$ cat src/rtl/router_pkg.sv
// Shared router encodings: flit types, output ports, VC states and XY routing.
package router_pkg;

  typedef enum logic [1:0] {
    FT_BODY      = 2'b00,
    FT_TAIL      = 2'b01,
    FT_HEAD      = 2'b10,
    FT_HEAD_TAIL = 2'b11
  } flit_type_e;

  typedef enum logic [2:0] {
    PORT_LOCAL = 3'd0,
    PORT_NORTH = 3'd1,
    PORT_EAST  = 3'd2,
    PORT_SOUTH = 3'd3,
    PORT_WEST  = 3'd4
  } port_e;

  typedef enum logic [1:0] {
    VC_IDLE   = 2'b00,
    VC_ROUTE  = 2'b01,
    VC_ACTIVE = 2'b10
  } vc_state_e;

  // Dimension-ordered routing: resolve X first, then Y, then deliver locally.
  function automatic port_e xy_route(input int unsigned dest_x, input int unsigned dest_y,
                                     input int unsigned local_x, input int unsigned local_y);
    if (dest_x > local_x)      return PORT_EAST;
    else if (dest_x < local_x) return PORT_WEST;
    else if (dest_y > local_y) return PORT_NORTH;
    else if (dest_y < local_y) return PORT_SOUTH;
    else                       return PORT_LOCAL;
  endfunction

  function automatic logic is_head(input flit_type_e t);
    return (t == FT_HEAD) || (t == FT_HEAD_TAIL);
  endfunction

  function automatic logic is_tail(input flit_type_e t);
    return (t == FT_TAIL) || (t == FT_HEAD_TAIL);
  endfunction

endpackage

$ cat src/rtl/sfifo.sv
// Synchronous FIFO with show-ahead read data; a pop frees a slot for a
// same-cycle push even when full.
module sfifo #(
  parameter int W     = 32,
  parameter int DEPTH = 4
) (
  input  logic         clk,
  input  logic         rst_n,
  input  logic         wr_en,
  input  logic [W-1:0] wr_data,
  input  logic         rd_en,
  output logic [W-1:0] rd_data,
  output logic         full,
  output logic         empty
);
  localparam int AW = $clog2(DEPTH);
  localparam logic [AW:0] FULL_CNT = DEPTH[AW:0];

  logic [W-1:0]  mem [DEPTH];
  logic [AW-1:0] wr_ptr;
  logic [AW-1:0] rd_ptr;
  logic [AW:0]   cnt;
  logic          do_rd;
  logic          do_wr;

  assign empty   = (cnt == '0);
  assign full    = (cnt == FULL_CNT);
  assign do_rd   = rd_en && !empty;
  assign do_wr   = wr_en && (!full || do_rd);
  assign rd_data = mem[rd_ptr];

  // Storage array; contents are meaningless until the pointers say otherwise.
  always_ff @(posedge clk) begin
    if (do_wr) mem[wr_ptr] <= wr_data;
  end

  // Pointer and occupancy bookkeeping.
  always_ff @(posedge clk or negedge rst_n) begin
    if (!rst_n) begin
      wr_ptr <= '0;
      rd_ptr <= '0;
      cnt    <= '0;
    end else begin
      if (do_wr) wr_ptr <= wr_ptr + 1'b1;
      if (do_rd) rd_ptr <= rd_ptr + 1'b1;
      case ({do_wr, do_rd})
        2'b10:   cnt <= cnt + 1'b1;
        2'b01:   cnt <= cnt - 1'b1;
        default: cnt <= cnt;
      endcase
    end
  end
endmodule

$ cat src/rtl/vc_input_unit.sv
// Router input unit: per-VC flit buffers, per-VC route/activation FSMs,
// switch request generation, registered crossbar output and credit return.
module vc_input_unit
  import router_pkg::*;
#(
  parameter int FLIT_W   = 32,
  parameter int NUM_VC   = 2,
  parameter int VC_DEPTH = 4,
  parameter int COORD_W  = 4,
  parameter int LOCAL_X  = 1,
  parameter int LOCAL_Y  = 1,
  localparam int VC_W    = (NUM_VC > 1) ? $clog2(NUM_VC) : 1
) (
  input  logic                clk,
  input  logic                reset_n,
  input  logic                i_flit_valid,
  input  logic [FLIT_W-1:0]   i_flit,
  input  logic [VC_W-1:0]     i_flit_vc,
  input  logic [NUM_VC-1:0]   i_sw_gnt,
  output logic [NUM_VC-1:0]   o_sw_req,
  output logic [3*NUM_VC-1:0] o_route,
  output logic                o_flit_valid,
  output logic [FLIT_W-1:0]   o_flit,
  output logic                o_credit_valid,
  output logic [VC_W-1:0]     o_credit_vc,
  output logic [2*NUM_VC-1:0] o_vc_state,
  output logic                o_err
);

  logic [FLIT_W-1:0] front [NUM_VC];
  flit_type_e        front_type [NUM_VC];
  port_e             route_calc [NUM_VC];
  port_e             route_q [NUM_VC];
  vc_state_e         state [NUM_VC];

  logic [NUM_VC-1:0] wr_en;
  logic [NUM_VC-1:0] fifo_full;
  logic [NUM_VC-1:0] fifo_empty;
  logic [NUM_VC-1:0] sw_req;
  logic [NUM_VC-1:0] discard_cand;
  logic [NUM_VC-1:0] discard_en;
  logic [NUM_VC-1:0] grant_pop;
  logic [NUM_VC-1:0] pop;
  logic              gnt_legal;
  logic              gnt_err;
  logic              drop_err;
  logic              bad_vc;
  logic              disc_found;
  logic [VC_W-1:0]   pop_idx;
  logic [FLIT_W-1:0] sel_flit;

  assign bad_vc = i_flit_valid && (int'(i_flit_vc) >= NUM_VC);

  for (genvar i = 0; i < NUM_VC; i++) begin : g_vc
    assign wr_en[i] = i_flit_valid && (i_flit_vc == VC_W'(i));

    sfifo #(.W(FLIT_W), .DEPTH(VC_DEPTH)) u_fifo (
      .clk     (clk),
      .rst_n   (reset_n),
      .wr_en   (wr_en[i]),
      .wr_data (i_flit),
      .rd_en   (pop[i]),
      .rd_data (front[i]),
      .full    (fifo_full[i]),
      .empty   (fifo_empty[i])
    );

    assign front_type[i]   = flit_type_e'(front[i][FLIT_W-1 -: 2]);
    assign route_calc[i]   = xy_route(32'(front[i][2*COORD_W-1:COORD_W]),
                                      32'(front[i][COORD_W-1:0]),
                                      LOCAL_X, LOCAL_Y);
    assign sw_req[i]       = (state[i] == VC_ACTIVE) && !fifo_empty[i];
    // A non-head flit at the front of an idle VC has lost its packet context.
    assign discard_cand[i] = (state[i] == VC_IDLE) && !fifo_empty[i] && !is_head(front_type[i]);

    assign o_route[3*i +: 3]    = route_q[i];
    assign o_vc_state[2*i +: 2] = state[i];
  end

  assign o_sw_req = sw_req;

  // Grant checking and pop selection. Discards only use a cycle the crossbar
  // leaves free and only one per cycle, so a single credit port suffices.
  always_comb begin
    gnt_legal  = $onehot0(i_sw_gnt) && ((i_sw_gnt & ~sw_req) == '0);
    gnt_err    = (i_sw_gnt != '0) && !gnt_legal;
    grant_pop  = gnt_legal ? (i_sw_gnt & sw_req) : '0;
    discard_en = '0;
    disc_found = 1'b0;
    for (int i = 0; i < NUM_VC; i++) begin
      if (!disc_found && (grant_pop == '0) && discard_cand[i]) begin
        discard_en[i] = 1'b1;
        disc_found    = 1'b1;
      end
    end
    pop      = grant_pop | discard_en;
    drop_err = |(wr_en & fifo_full & ~pop);
  end

  // Index and front flit of the VC being popped this cycle (pop is one-hot or zero).
  always_comb begin
    pop_idx  = '0;
    sel_flit = '0;
    for (int i = 0; i < NUM_VC; i++) begin
      if (pop[i]) begin
        pop_idx  = VC_W'(i);
        sel_flit = front[i];
      end
    end
  end

  // Per-VC packet FSM: wait for a head, latch its route for one cycle, then
  // forward until the tail leaves.
  always_ff @(posedge clk or negedge reset_n) begin
    if (!reset_n) begin
      for (int i = 0; i < NUM_VC; i++) begin
        state[i]   <= VC_IDLE;
        route_q[i] <= PORT_LOCAL;
      end
    end else begin
      for (int i = 0; i < NUM_VC; i++) begin
        case (state[i])
          VC_IDLE: begin
            if (!fifo_empty[i] && is_head(front_type[i])) state[i] <= VC_ROUTE;
          end
          VC_ROUTE: begin
            route_q[i] <= route_calc[i];
            state[i]   <= VC_ACTIVE;
          end
          VC_ACTIVE: begin
            if (grant_pop[i] && is_tail(front_type[i])) state[i] <= VC_IDLE;
          end
          default: state[i] <= VC_IDLE;
        endcase
      end
    end
  end

  // Registered crossbar flit, credit return and sticky error.
  always_ff @(posedge clk or negedge reset_n) begin
    if (!reset_n) begin
      o_flit_valid   <= 1'b0;
      o_flit         <= '0;
      o_credit_valid <= 1'b0;
      o_credit_vc    <= '0;
      o_err          <= 1'b0;
    end else begin
      o_flit_valid   <= |grant_pop;
      o_flit         <= (|grant_pop) ? sel_flit : '0;
      o_credit_valid <= |pop;
      o_credit_vc    <= pop_idx;
      o_err          <= o_err | bad_vc | drop_err | gnt_err | (|discard_en);
    end
  end

endmodule

$ cat config.mk
export PLATFORM = ihp-sg13g2
export DESIGN_NAME = vc_input_unit
export DESIGN_NICKNAME = d
export VERILOG_FILES = /design/src/rtl/router_pkg.sv /design/src/rtl/sfifo.sv /design/src/rtl/vc_input_unit.sv
export SDC_FILE = /design/constraint.sdc
export NUM_CORES = 1
export LEC_CHECK = 0
export ABC_AREA = 1
export BUFFER_PORTS_ARGS = -buffer_cell sg13g2_buf_1
export CAP_MARGIN = 20
export CORE_MARGIN = 25
export CORE_UTILIZATION = 65
export CTS_CLUSTER_SIZE = 4
export DETAILED_ROUTE_END_ITERATION = 10
export PLACE_DENSITY = 0.92
export SLEW_MARGIN = 10
export SYNTH_ARGS = -nofsm -noshare
export SYNTH_HDL_FRONTEND = slang
export SYNTH_SLANG_ARGS = --single-unit
$ cat constraint.sdc
create_clock -name clk -period 2.2 [get_ports clk]
set_input_delay 0.22 -clock clk [delete_from_list [all_inputs] [get_ports clk]]
set_output_delay 0.22 -clock clk [all_outputs]
set_load 0.1 [all_outputs]
# After elaboration in Yosys (flattened, before gate mapping)
# Memory sizes are Yosys's and may differ from the RTL's.
# Cells that the tools add are included.
# op_classes
addsub	9
mul	0
div_mod_pow	0
n_lt_le_gt_ge	9
eq_ne	20
n_shift	0
mux	27
n_bitwise	11
reduce_logical	50
# op_table
op	n
$mux 32	3
$logic_and 1x1->1	21
$mux 2	9
$eq 2x2->1 const B	8
$gt 4x1->1 const B	4
$lt 4x1->1 const B	4
$eq 2x1->1 const B	6
$mux 3	4
$pmux 2 s3	2
$pmux 3 s2	2
$add 2x1->2 const B	4
$and 2x2->2	4
$logic_not 1->1	8
$logic_not 2->1	4
$ne 2x1->1 const B	4
$reduce_or 2->1	4
$mux 1	7
$add 3x1->3 const B	2
$eq 3x3->1 const B	2
$logic_not 3->1	2
$logic_or 1x1->1	6
$reduce_bool 2->1	3
$sub 3x1->3 const B	2
$not 2->2	2
6 further kinds	9
# totals
ff_bits	60
latch_bits	0
ramBits	256
mem_bits_ro	0
input_bits	38
out_inout_bits	48
n_memories	2
# memory_table
name	words	word_bits	read_ports	rd_ports_with_merged_regs	write_ports	line_no	source
g_vc[0].u_fifo.mem	4	32	1	0	1	sfifo.sv:19	logic [W-1:0] mem [DEPTH];
g_vc[1].u_fifo.mem	4	32	1	0	1	sfifo.sv:19	

# Longest topological paths before layout
# Gate-level depths: netlist of run 1.
# depth
ltp_word	22
ltp_mapped	17
depth_no_buf	14

# By module
# A second synthesis of run 1 with hierarchy kept.
# hier_totals
cells_unflattened	1620
area_unflattened_um2	27995.5
# modules_own_cells
mod	instances	cells_each	area_each_um2	seq_area_each_um2
sfifo (g_vc[1].u_fifo)	1	677	11979.3	6613.5
sfifo (g_vc[0].u_fifo)	1	680	11658.1	6613.5
vc_input_unit	1	263	4358.1	2253.5

# Worst setup path after synthesis of run 1
# Ideal clock, no wire load.
# synth_path
path_type	register -> register
startpoint	register state, in the netlist o_vc_state[3]
endpoint	memory g_vc[1].u_fifo.mem[1][4]
setup_time_ps	127
arrival_ps	1756
t_required_ps	2073
path_slack_ps	317
path_stages_with_launch	17
path_buffers	4
synth_period_minus_slack_ps	1883
cell_sequence	dfrbpq_1 -> inv_1 -> nor2_2 -> nand2_1 -> inv_2 -> nand2_2 -> nand2_2 -> nor2_2 -> nor2b_2 -> buf_8 -> nand2b_2 -> nand3_1 -> buf_2 -> buf_16 -> buf_16 -> nand2_1 -> o21ai_1
# synth_via
elab_chain_len	20
elab_cells_between_ends	24
classes_between	1 x eq/ne; 5 x mux; 4 x bitwise; 14 x reduce/logical
# synth_lines
item	line_no	source
start: declaration	vc_input_unit.sv:34	vc_state_e state [NUM_VC];
start signal: indexed assignment	vc_input_unit.sv:117	state[i] <= VC_IDLE;
start signal: indexed assignment	vc_input_unit.sv:124	if (!fifo_empty[i] && is_head(front_type[i])) state[i] <= VC_ROUTE;
start signal: indexed assignment	vc_input_unit.sv:128	state[i] <= VC_ACTIVE;
$eq 2x2->1 (*)	vc_input_unit.sv:72	assign sw_req[i] = (state[i] == VC_ACTIVE) && !fifo_empty[i];
$logic_and 1x1->1 (*)	vc_input_unit.sv:72	
named net o_sw_req[1]	vc_input_unit.sv:20	output logic [NUM_VC-1:0] o_sw_req,
$not 2->2	vc_input_unit.sv:85	gnt_legal = $onehot0(i_sw_gnt) && ((i_sw_gnt & ~sw_req) == '0);
$and 2x2->2	vc_input_unit.sv:85	
$logic_not 2->1	vc_input_unit.sv:85	
$logic_and 1x1->1	vc_input_unit.sv:85	
$mux 2 (*)	vc_input_unit.sv:87	grant_pop = gnt_legal ? (i_sw_gnt & sw_req) : '0;
(+4 left out)	--	
$logic_and 1x1->1 (2 in a row)	vc_input_unit.sv:91	if (!disc_found && (grant_pop == '0) && discard_cand[i]) begin
$mux 1	vc_input_unit.sv:91	
$or 2x2->2 (*)	vc_input_unit.sv:96	pop = grant_pop | discard_en;
$logic_and 1x1->1 (*)	sfifo.sv:28	assign do_rd = rd_en && !empty;
$logic_or 1x1->1 (*)	sfifo.sv:29	assign do_wr = wr_en && (!full || do_rd);
$logic_and 1x1->1 (*)	sfifo.sv:29	
$mux 1 (*)	sfifo.sv:34	if (do_wr) mem[wr_ptr] <= wr_data;
$mux 1 (not written as such) (*)	sfifo.sv:34	
end: declaration	sfifo.sv:19	
# Mark *: on every way through the listed nets, which the timed path passes. The rest lies on a longest branch.

# Worst setup path after layout of run 1
# layout_path
startpoint	register g_vc[1].u_fifo.rd_ptr[0]
endpoint	memory g_vc[1].u_fifo.mem[0][29]
# layout_via
elab_chain_len	13
elab_cells_between_ends	14
classes_between	2 x eq/ne; 3 x mux; 1 x bitwise; 7 x reduce/logical; 1 x memory
# layout_lines
item	line_no	source
start: declaration	sfifo.sv:21	logic [AW-1:0] rd_ptr;
start signal: assignment	sfifo.sv:45	if (do_rd) rd_ptr <= rd_ptr + 1'b1;
$mem_v2 4x32 (*)	--	
$eq 2x2->1	router_pkg.sv:36	return (t == FT_HEAD) || (t == FT_HEAD_TAIL);
$logic_or 1x1->1 (*)	router_pkg.sv:36	
$logic_not 1->1 (*)	vc_input_unit.sv:74	assign discard_cand[i] = (state[i] == VC_IDLE) && !fifo_empty[i] && !is_head(front_type[i]);
$logic_and 1x1->1 (*)	vc_input_unit.sv:74	
$logic_and 1x1->1 (*)	vc_input_unit.sv:91	
$mux 1 (*)	vc_input_unit.sv:91	
$or 2x2->2 (*)	vc_input_unit.sv:96	
$logic_and 1x1->1 (*)	sfifo.sv:28	
$logic_or 1x1->1 (*)	sfifo.sv:29	
$logic_and 1x1->1 (*)	sfifo.sv:29	
$mux 1 (*)	sfifo.sv:34	
$mux 1 (not written as such) (*)	sfifo.sv:34	
# Mark *: on every way between the ends. The rest lies on a longest branch, timed or not.

==> flow_metrics.env, run 1 <==
export IMPL_status="finished with violations"
export IMPL_violations="max-fanout violations"
export IMPL_dp_hpwl_um=38900
export IMPL_syn_area_um2=26800
export IMPL_final_hold_viol_count=0
export IMPL_layout_setup_ws_ns=0.0904
export IMPL_cts_buffers=96
export IMPL_area_growth_pct=24.4
export IMPL_core_area_um2=40600
export IMPL_fin_setup_tns_ns=0
export IMPL_rrSetupSlack_ns=0.09
export IMPL_cts_tree="built"
export IMPL_hold_class="input port to flip-flop"
export IMPL_rows=53
export IMPL_grt_pass1_wl_um=103000
export IMPL_stdcell_area_um2=33300
export IMPL_final_min_clock_period_ns=2.11
export IMPL_synth_common_cells="nand2_1, dfrbpq_1, o21ai_1"
export IMPL_finalSetupViolCount=0
export IMPL_die_width_um=253
export IMPL_fp_dieH_um=253
export IMPL_pre_cts_ws_ns=0.233
export IMPL_fin_skew_ns=0.0167
export IMPL_drive_gt1_share_pct=6.56
export IMPL_slowest_stage="dfrbpq_1"
export IMPL_cp_startpoint="g_vc[1].u_fifo.rd_ptr[0]"
export IMPL_antenna_found_initial=0
export IMPL_crit_buf_inv=4
export IMPL_cp_data_arrival_time_ns=2.36
export IMPL_maxSlewHeadroom_pct=82.2
export IMPL_ys_seq_area_share_pct=57.7
export IMPL_r2r_end="g_vc[1].u_fifo.mem[0][29]"
export IMPL_r2r_start="g_vc[1].u_fifo.rd_ptr[0]"
export IMPL_cpLargestDelayFamily="simple AND/OR/NAND/NOR gates"
export IMPL_ff2ff_path_depth=14
export IMPL_grt_metal4_usage_pct=2.43
export IMPL_cp_endpoint="g_vc[1].u_fifo.mem[0][29]"
export IMPL_busiest_layer="Metal2"
export IMPL_ys_warn_count=1
export IMPL_hold_ws_ns=0.142
export IMPL_power_mw=28.0
export IMPL_cts_sinks=316
export IMPL_synth_top_area_cell="dfrbpq_1"
export IMPL_crit_chain="buf_1 -> nand2_1 -> nand3_1 -> a21oi_1 -> nand2_1 -> nor2_2 -> nor2b_2 -> nand2b_2 -> nand3_1 -> buf_4 -> buf_1 -> buf_1 -> nand2_1 -> o21ai_1"
export IMPL_critical_path_max_stage_delay_ns=0.30
export IMPL_p_leak_nw=787
export IMPL_root_buffer="buf_8"
export IMPL_power_density_nw_per_um2=840
export IMPL_dpl_instance_area_um2=28900
export IMPL_worstPathRequired_ns=2.45
export IMPL_worstPathMaxFanout=8
export IMPL_yosys_top_cells_area="dfrbpq_1, o21ai_1, nand2_1"
export IMPL_grt_max_degree=17
export IMPL_ant_nets=0
export IMPL_report_final_slew_viol_count=0
export IMPL_worstMarginPinSlew_ns=0.446
export IMPL_drt_iter0_drc=1730
export IMPL_ir_drop_v=0.0163
export IMPL_die_area_um2=64100
export IMPL_syn_area_per_cell_um2=16.8
export IMPL_endpoint_kind="flip-flop"
export IMPL_use_metal3_pct=18.5
export IMPL_nets=2142
export IMPL_yosysTopAreaCellShare_pct=57.7
export IMPL_drt_wl_total_um=69200
export IMPL_start_kind="flip-flop"
export IMPL_ys_types=30
export IMPL_ys_seq_elements=316
export IMPL_synthCells=1599
export IMPL_max_freq_mhz=474
export IMPL_clock_latency_ns=0.41
export IMPL_cts_hold_buffers=0
export IMPL_drv_fanout=1
export IMPL_cts_max_path_buffers=3
export IMPL_viasPerCell=6.78
export IMPL_clk_pin_slew_worst_paths_ns=0.02
export IMPL_start_util_pct=66.1
export IMPL_grt_overflow=0
export IMPL_dr_total_vias=14261
export IMPL_gp_congestion=0.533
export IMPL_timing_final_crit_share_pct=95.9
export IMPL_firstDrtPassIters=5
export IMPL_htreeDepth=4
export IMPL_crit_cells=14
export IMPL_grt_pass1_vias=13398
export IMPL_grt_metal2_usage_pct=35.9
export IMPL_path_class="flip-flop to flip-flop"
export IMPL_io_buffers=85
export IMPL_antenna_cells=0
export IMPL_track_usage_pct=13.7
export IMPL_ys_flop_type="dfrbpq_1"
export IMPL_drc=0
export IMPL_ios=86
export IMPL_max_cap_viol_count=0
export IMPL_routedWlPerCell_um=32.9
export IMPL_yosysMostFrequentCell="nand2_1"
export IMPL_taps=0
-- cells by family after synthesis --
family | synth area share, %
other cells | 0.0271
flops | 57.7
buf+inv | 9.99
mux | 0.0677
simple gates | 15.3
compound gates | 16.2
xor+xnor | 0.596
-- layer usage --
layer   wire [um]  vias up  share of wire, %
Metal1          -     6247                 -
Metal2      32800     6673                47
Metal3      26300     1306                38
Metal4       9840       35                14
Metal5        232        -              0.34
-- cell usage in the layout, fill, tap and decap left out, types with 7 or more instances in the layout --
master / n
nand2_2: 8
a21o_1: 25
inv_1: 196
dfrbpq_1: 316
nor2_1: 16
tiehi: 256
a221oi_1: 7
buf_16: 96
nand2_1: 326
buf_1: 239
nor2_2: 7
a22oi_1: 53
nand3_1: 66
o21ai_1: 297
nand2b_1: 68
buf_2: 12
xnor2_1: 9
a21oi_1: 70
-- metrics by stage --
stage	cells	utilization [%]
2_1_floorplan	1854	-
3_3_place_gp	1998	71.2
3_5_place_dp	1998	71.2
4_1_cts	2095	82.0
5_1_grt	2103	82.2
6_report	2103	82.2
-- final cells by class --
type                    instances  area (um^2)
clock buffers                  97         4380
multi-input cells             980         8650
flip-flops and latches        316        15500
repair buffers                254         1890
fillers                      1193         7240
tie cells                     256         1860
inverters                     200         1100
-- worst reg2reg max path, stage delays in order (launching register included) --
cell	delay, ns
dfrbpq_1	0.30
buf_1	0.20
nand2_1	0.09
nand3_1	0.09
a21oi_1	0.11
nand2_1	0.08
nor2_2	0.05
nor2b_2	0.11
nand2b_2	0.16
nand3_1	0.11
buf_4	0.17
buf_1	0.16
buf_1	0.19
nand2_1	0.10
o21ai_1	0.07
-- worst min path at each step --
stage | start | endpoint | slack (ns) | cells after the start
CTS | i_sw_gnt[0] | o_flit_valid | 0.08 | 3
finish | i_sw_gnt[0] | o_flit_valid | 0.14 | 3
global placement | g_vc[0].u_fifo.wr_ptr[0] | g_vc[0].u_fifo.wr_ptr[0] | 0.27 | 1
floorplan | g_vc[0].u_fifo.wr_ptr[0] | g_vc[0].u_fifo.wr_ptr[0] | 0.26 | 1
global route | reset_n | o_flit[5] | 0.1 | 1
detailed placement | g_vc[1].u_fifo.mem[1][18] | g_vc[1].u_fifo.mem[1][18] | 0.28 | 2
-- what timing repair did --
action | 4_1_cts | 5_1_grt
setup endpoints to repair | 0 | 102
resized for setup | 0 | 8
endpoints found under the hold margin | 0 | 0
setup buffers | 0 | 8
-- power by group --
part	switching, mW	internal, mW
Combinational	4.91	2.05
Clock	2.41	6.34
Sequential	1.06	11.2
-- flip-flops by register name (all words and copies together) (netlist names), 4 cells and up --
name	cells
g_vc.u_fifo.mem	256
o_flit	32
g_vc.u_fifo.cnt	6
o_route	6
g_vc.u_fifo.rd_ptr	4
g_vc.u_fifo.wr_ptr	4
o_vc_state	4
Note: power is estimated with default switching activity, not from simulation.
==> run 2, diff against run 1 <==
Settings changed: ABC_AREA 1 to unset, CORE_UTILIZATION 65 to 64, PLACE_DENSITY 0.92 to 0.91.
Clock period 2.2 ns to 2.65 ns, I/O delays scaled along.
==> run 2 against run 1 <==
  * The flow still finishes with violations (max-fanout violations)
  * Combinational power decreased by 15%
  * Clock power decreased by 17%
  * Sequential share of layout area increased by 1.3 points
  * Clock-buffer cell count unchanged
  * Cell area decreased by 2.8%
  * Via count decreased by 30%
  * Final cell count decreased by 33%
  * Sequential cell count unchanged
  * Synthesized cell count decreased by 39%
  * Global-route usage decreased by 1.3 points
  * Critical path depth decreased by 6
  * Synthesized area decreased by 2.7%
  * Highest routed layer unchanged
==> flow_metrics.env, run 2 <==
export IMPL_status="finished with violations"
export IMPL_violations="max-fanout violations"
export IMPL_endpoint_kind="flip-flop"
export IMPL_layout_setup_ws_ns=0.369
export IMPL_cp_data_arrival_time_ns=2.54
export IMPL_pre_cts_ws_ns=0.546
export IMPL_nets=1443
export IMPL_grt_pass1_wl_um=86800
export IMPL_largest_register="g_vc.u_fifo.mem"
export IMPL_crit_chain="mux4_1 -> nor4_2 -> a221oi_1 -> buf_1 -> buf_1 -> buf_1 -> nand2b_1 -> a21oi_1"
export IMPL_drt_wl_total_um=59400
export IMPL_cp_startpoint="g_vc[0].u_fifo.rd_ptr[0]"
export IMPL_layout_area_seq_um2=15500
export IMPL_utilization_pct=80.4
export IMPL_ios=86
export IMPL_fp_dieH_um=252
export IMPL_syn_area_um2=26100
export IMPL_path_class="flip-flop to flip-flop"
export IMPL_firstDrtPassIters=5
export IMPL_yosysMostFrequentCell="dfrbpq_1"
export IMPL_metal2Wirelength_um=32200
export IMPL_die_area_um2=63500
export IMPL_dpl_instance_area_um2=28000
export IMPL_power_mw=23.7
export IMPL_drc=0
export IMPL_min_from="i_flit[25]"
export IMPL_rrSetupSlack_ns=0.37
export IMPL_drt_iter0_drc=843
export IMPL_cts_buffers=96
export IMPL_yosys_top_cells_area="dfrbpq_1, mux2_1, mux4_1"
export IMPL_drv_fanout=1
export IMPL_dr_total_vias=9950
export IMPL_gp_congestion=0.506
export IMPL_final_min_clock_period_ns=2.28
export IMPL_final_hold_viol_count=0
export IMPL_worstPathMaxFanout=8
export IMPL_power_density_nw_per_um2=730
export IMPL_ant_nets=0
export IMPL_routedWlPerCell_um=42.3
export IMPL_clk_pin_slew_worst_paths_ns=0.02
export IMPL_dp_hpwl_um=34400
export IMPL_cts_max_path_buffers=3
export IMPL_drive_gt1_share_pct=8.19
export IMPL_rows=53
export IMPL_ir_drop_v=0.0173
export IMPL_clock_latency_ns=0.41
export IMPL_die_width_um=252
export IMPL_synth_top_area_cell="dfrbpq_1"
export IMPL_cp_common_cell="buf_1"
export IMPL_synth_common_cells="dfrbpq_1, mux2_1, buf_1"
export IMPL_postCtsSetupBuffers=0
export IMPL_p_leak_nw=830
export IMPL_htreeDepth=4
export IMPL_slowest_stage="a221oi_1"
export IMPL_worstPathRequired_ns=2.91
export IMPL_area_growth_pct=24.2
export IMPL_wl_metal4_um=4030
export IMPL_syn_area_per_cell_um2=26.8
export IMPL_taps=0
export IMPL_grt_overflow=0
export IMPL_ys_warn_count=1
export IMPL_hold_class="input port to flip-flop"
export IMPL_viasPerCell=7.09
export IMPL_cts_hold_buffers=0
export IMPL_synthCells=973
export IMPL_final_common_cell="dfrbpq_1"
export IMPL_yosysTopAreaCellShare_pct=59.3
export IMPL_grt_max_degree=17
export IMPL_ys_flop_type="dfrbpq_1"
export IMPL_top_regs="g_vc.u_fifo.mem: 256 flops, o_flit: 32 flops"
export IMPL_largest_register_ffs=256
export IMPL_wl_metal3_um=23100
export IMPL_fin_setup_tns_ns=0
export IMPL_cts_tree="built"
export IMPL_stdcell_area_um2=32400
export IMPL_critical_path_max_stage_delay_ns=0.53
export IMPL_ys_seq_elements=316
export IMPL_io_buffers=85
export IMPL_antenna_found_initial=0
export IMPL_finalSetupViolCount=0
export IMPL_cpLargestDelayFamily="buffers and inverters"
export IMPL_timing_final_crit_share_pct=86.1
export IMPL_ctsResizeCount=0
export IMPL_ys_seq_area_share_pct=59.3
export IMPL_start_kind="flip-flop"
export IMPL_r2r_start="g_vc[0].u_fifo.rd_ptr[0]"
export IMPL_max_freq_mhz=438
export IMPL_maxSlewHeadroom_pct=75.1
export IMPL_worstMarginPinSlew_ns=0.624
export IMPL_track_usage_pct=12.4
export IMPL_antenna_cells=0
export IMPL_ys_types=33
export IMPL_max_cap_viol_count=0
export IMPL_most_common_layout_cells="dfrbpq_1, mux2_1, tiehi"
export IMPL_rsz0062_at_grt="no"
export IMPL_start_util_pct=64.8
export IMPL_fin_skew_ns=0.0185
export IMPL_multi_input_area_um2=9290
export IMPL_core_area_um2=40300
export IMPL_report_final_slew_viol_count=0
export IMPL_crit_buf_inv=3
export IMPL_cts_sinks=316
export IMPL_fill_cells=1138
export IMPL_grt_pass1_vias=10149
export IMPL_root_buffer="buf_8"
==> run 2: through the flow <==
stage / hold slack (ns) / cells
finish: 0.163 / 1404
global route: 0.130 / 1404
CTS: 0.148 / 1404
detailed placement: 0.291 / 1307
global placement: 0.285 / 1307
floorplan: 0.283 / 1228
==> run 2: area by class of cell <==
cell class                      count  area share, %
Tie cell                          256           5.73
Clock buffer                       97           13.5
Timing Repair Buffer              179           4.05
Sequential cell                   316           47.8
Inverter                           17          0.285
Multi-Input combinational cell    539           28.7
==> run 2: path summary, 6_finish.rpt <==
kind	end	cells past startpoint
worst max-delay path	o_flit[17]	8
worst min-delay path	g_vc[0].u_fifo.mem[1][25]	2
worst max register to register	o_flit[17]	8
worst min register to register	g_vc[0].u_fifo.mem[0][25]	1
max in group asynchronous	g_vc[0].u_fifo.rd_ptr[0]	3
min in group asynchronous	g_vc[0].u_fifo.wr_ptr[0]	1
==> run 2: cell families after synthesis <==
kind of cell              after synthesis  share of synthesized area [%]
buffers and inverters                 117                           5.05
DFF                                   316                           59.3
muxes                                 321                           27.2
xor gates and xnor gates                9                          0.501
other                                   1                         0.0278
and+or+nand+nor                       112                           4.23
AOI/OAI and AO/OA                      97                           3.66
==> run 2: per-layer routing <==
layer,up-vias,track usage [%],part of all wire [%]
Metal3,533,16.9,39
Metal4,10,1.03,6.8
Metal2,4947,33.5,54
Metal1,4460,-,-
Metal5,-,0,0.11
==> run 2: where the power goes <==
part | switching [mW] | internal, mW
clock | 1.98 | 5.27
sequential | 0.996 | 9.51
combinational | 3.03 | 2.86
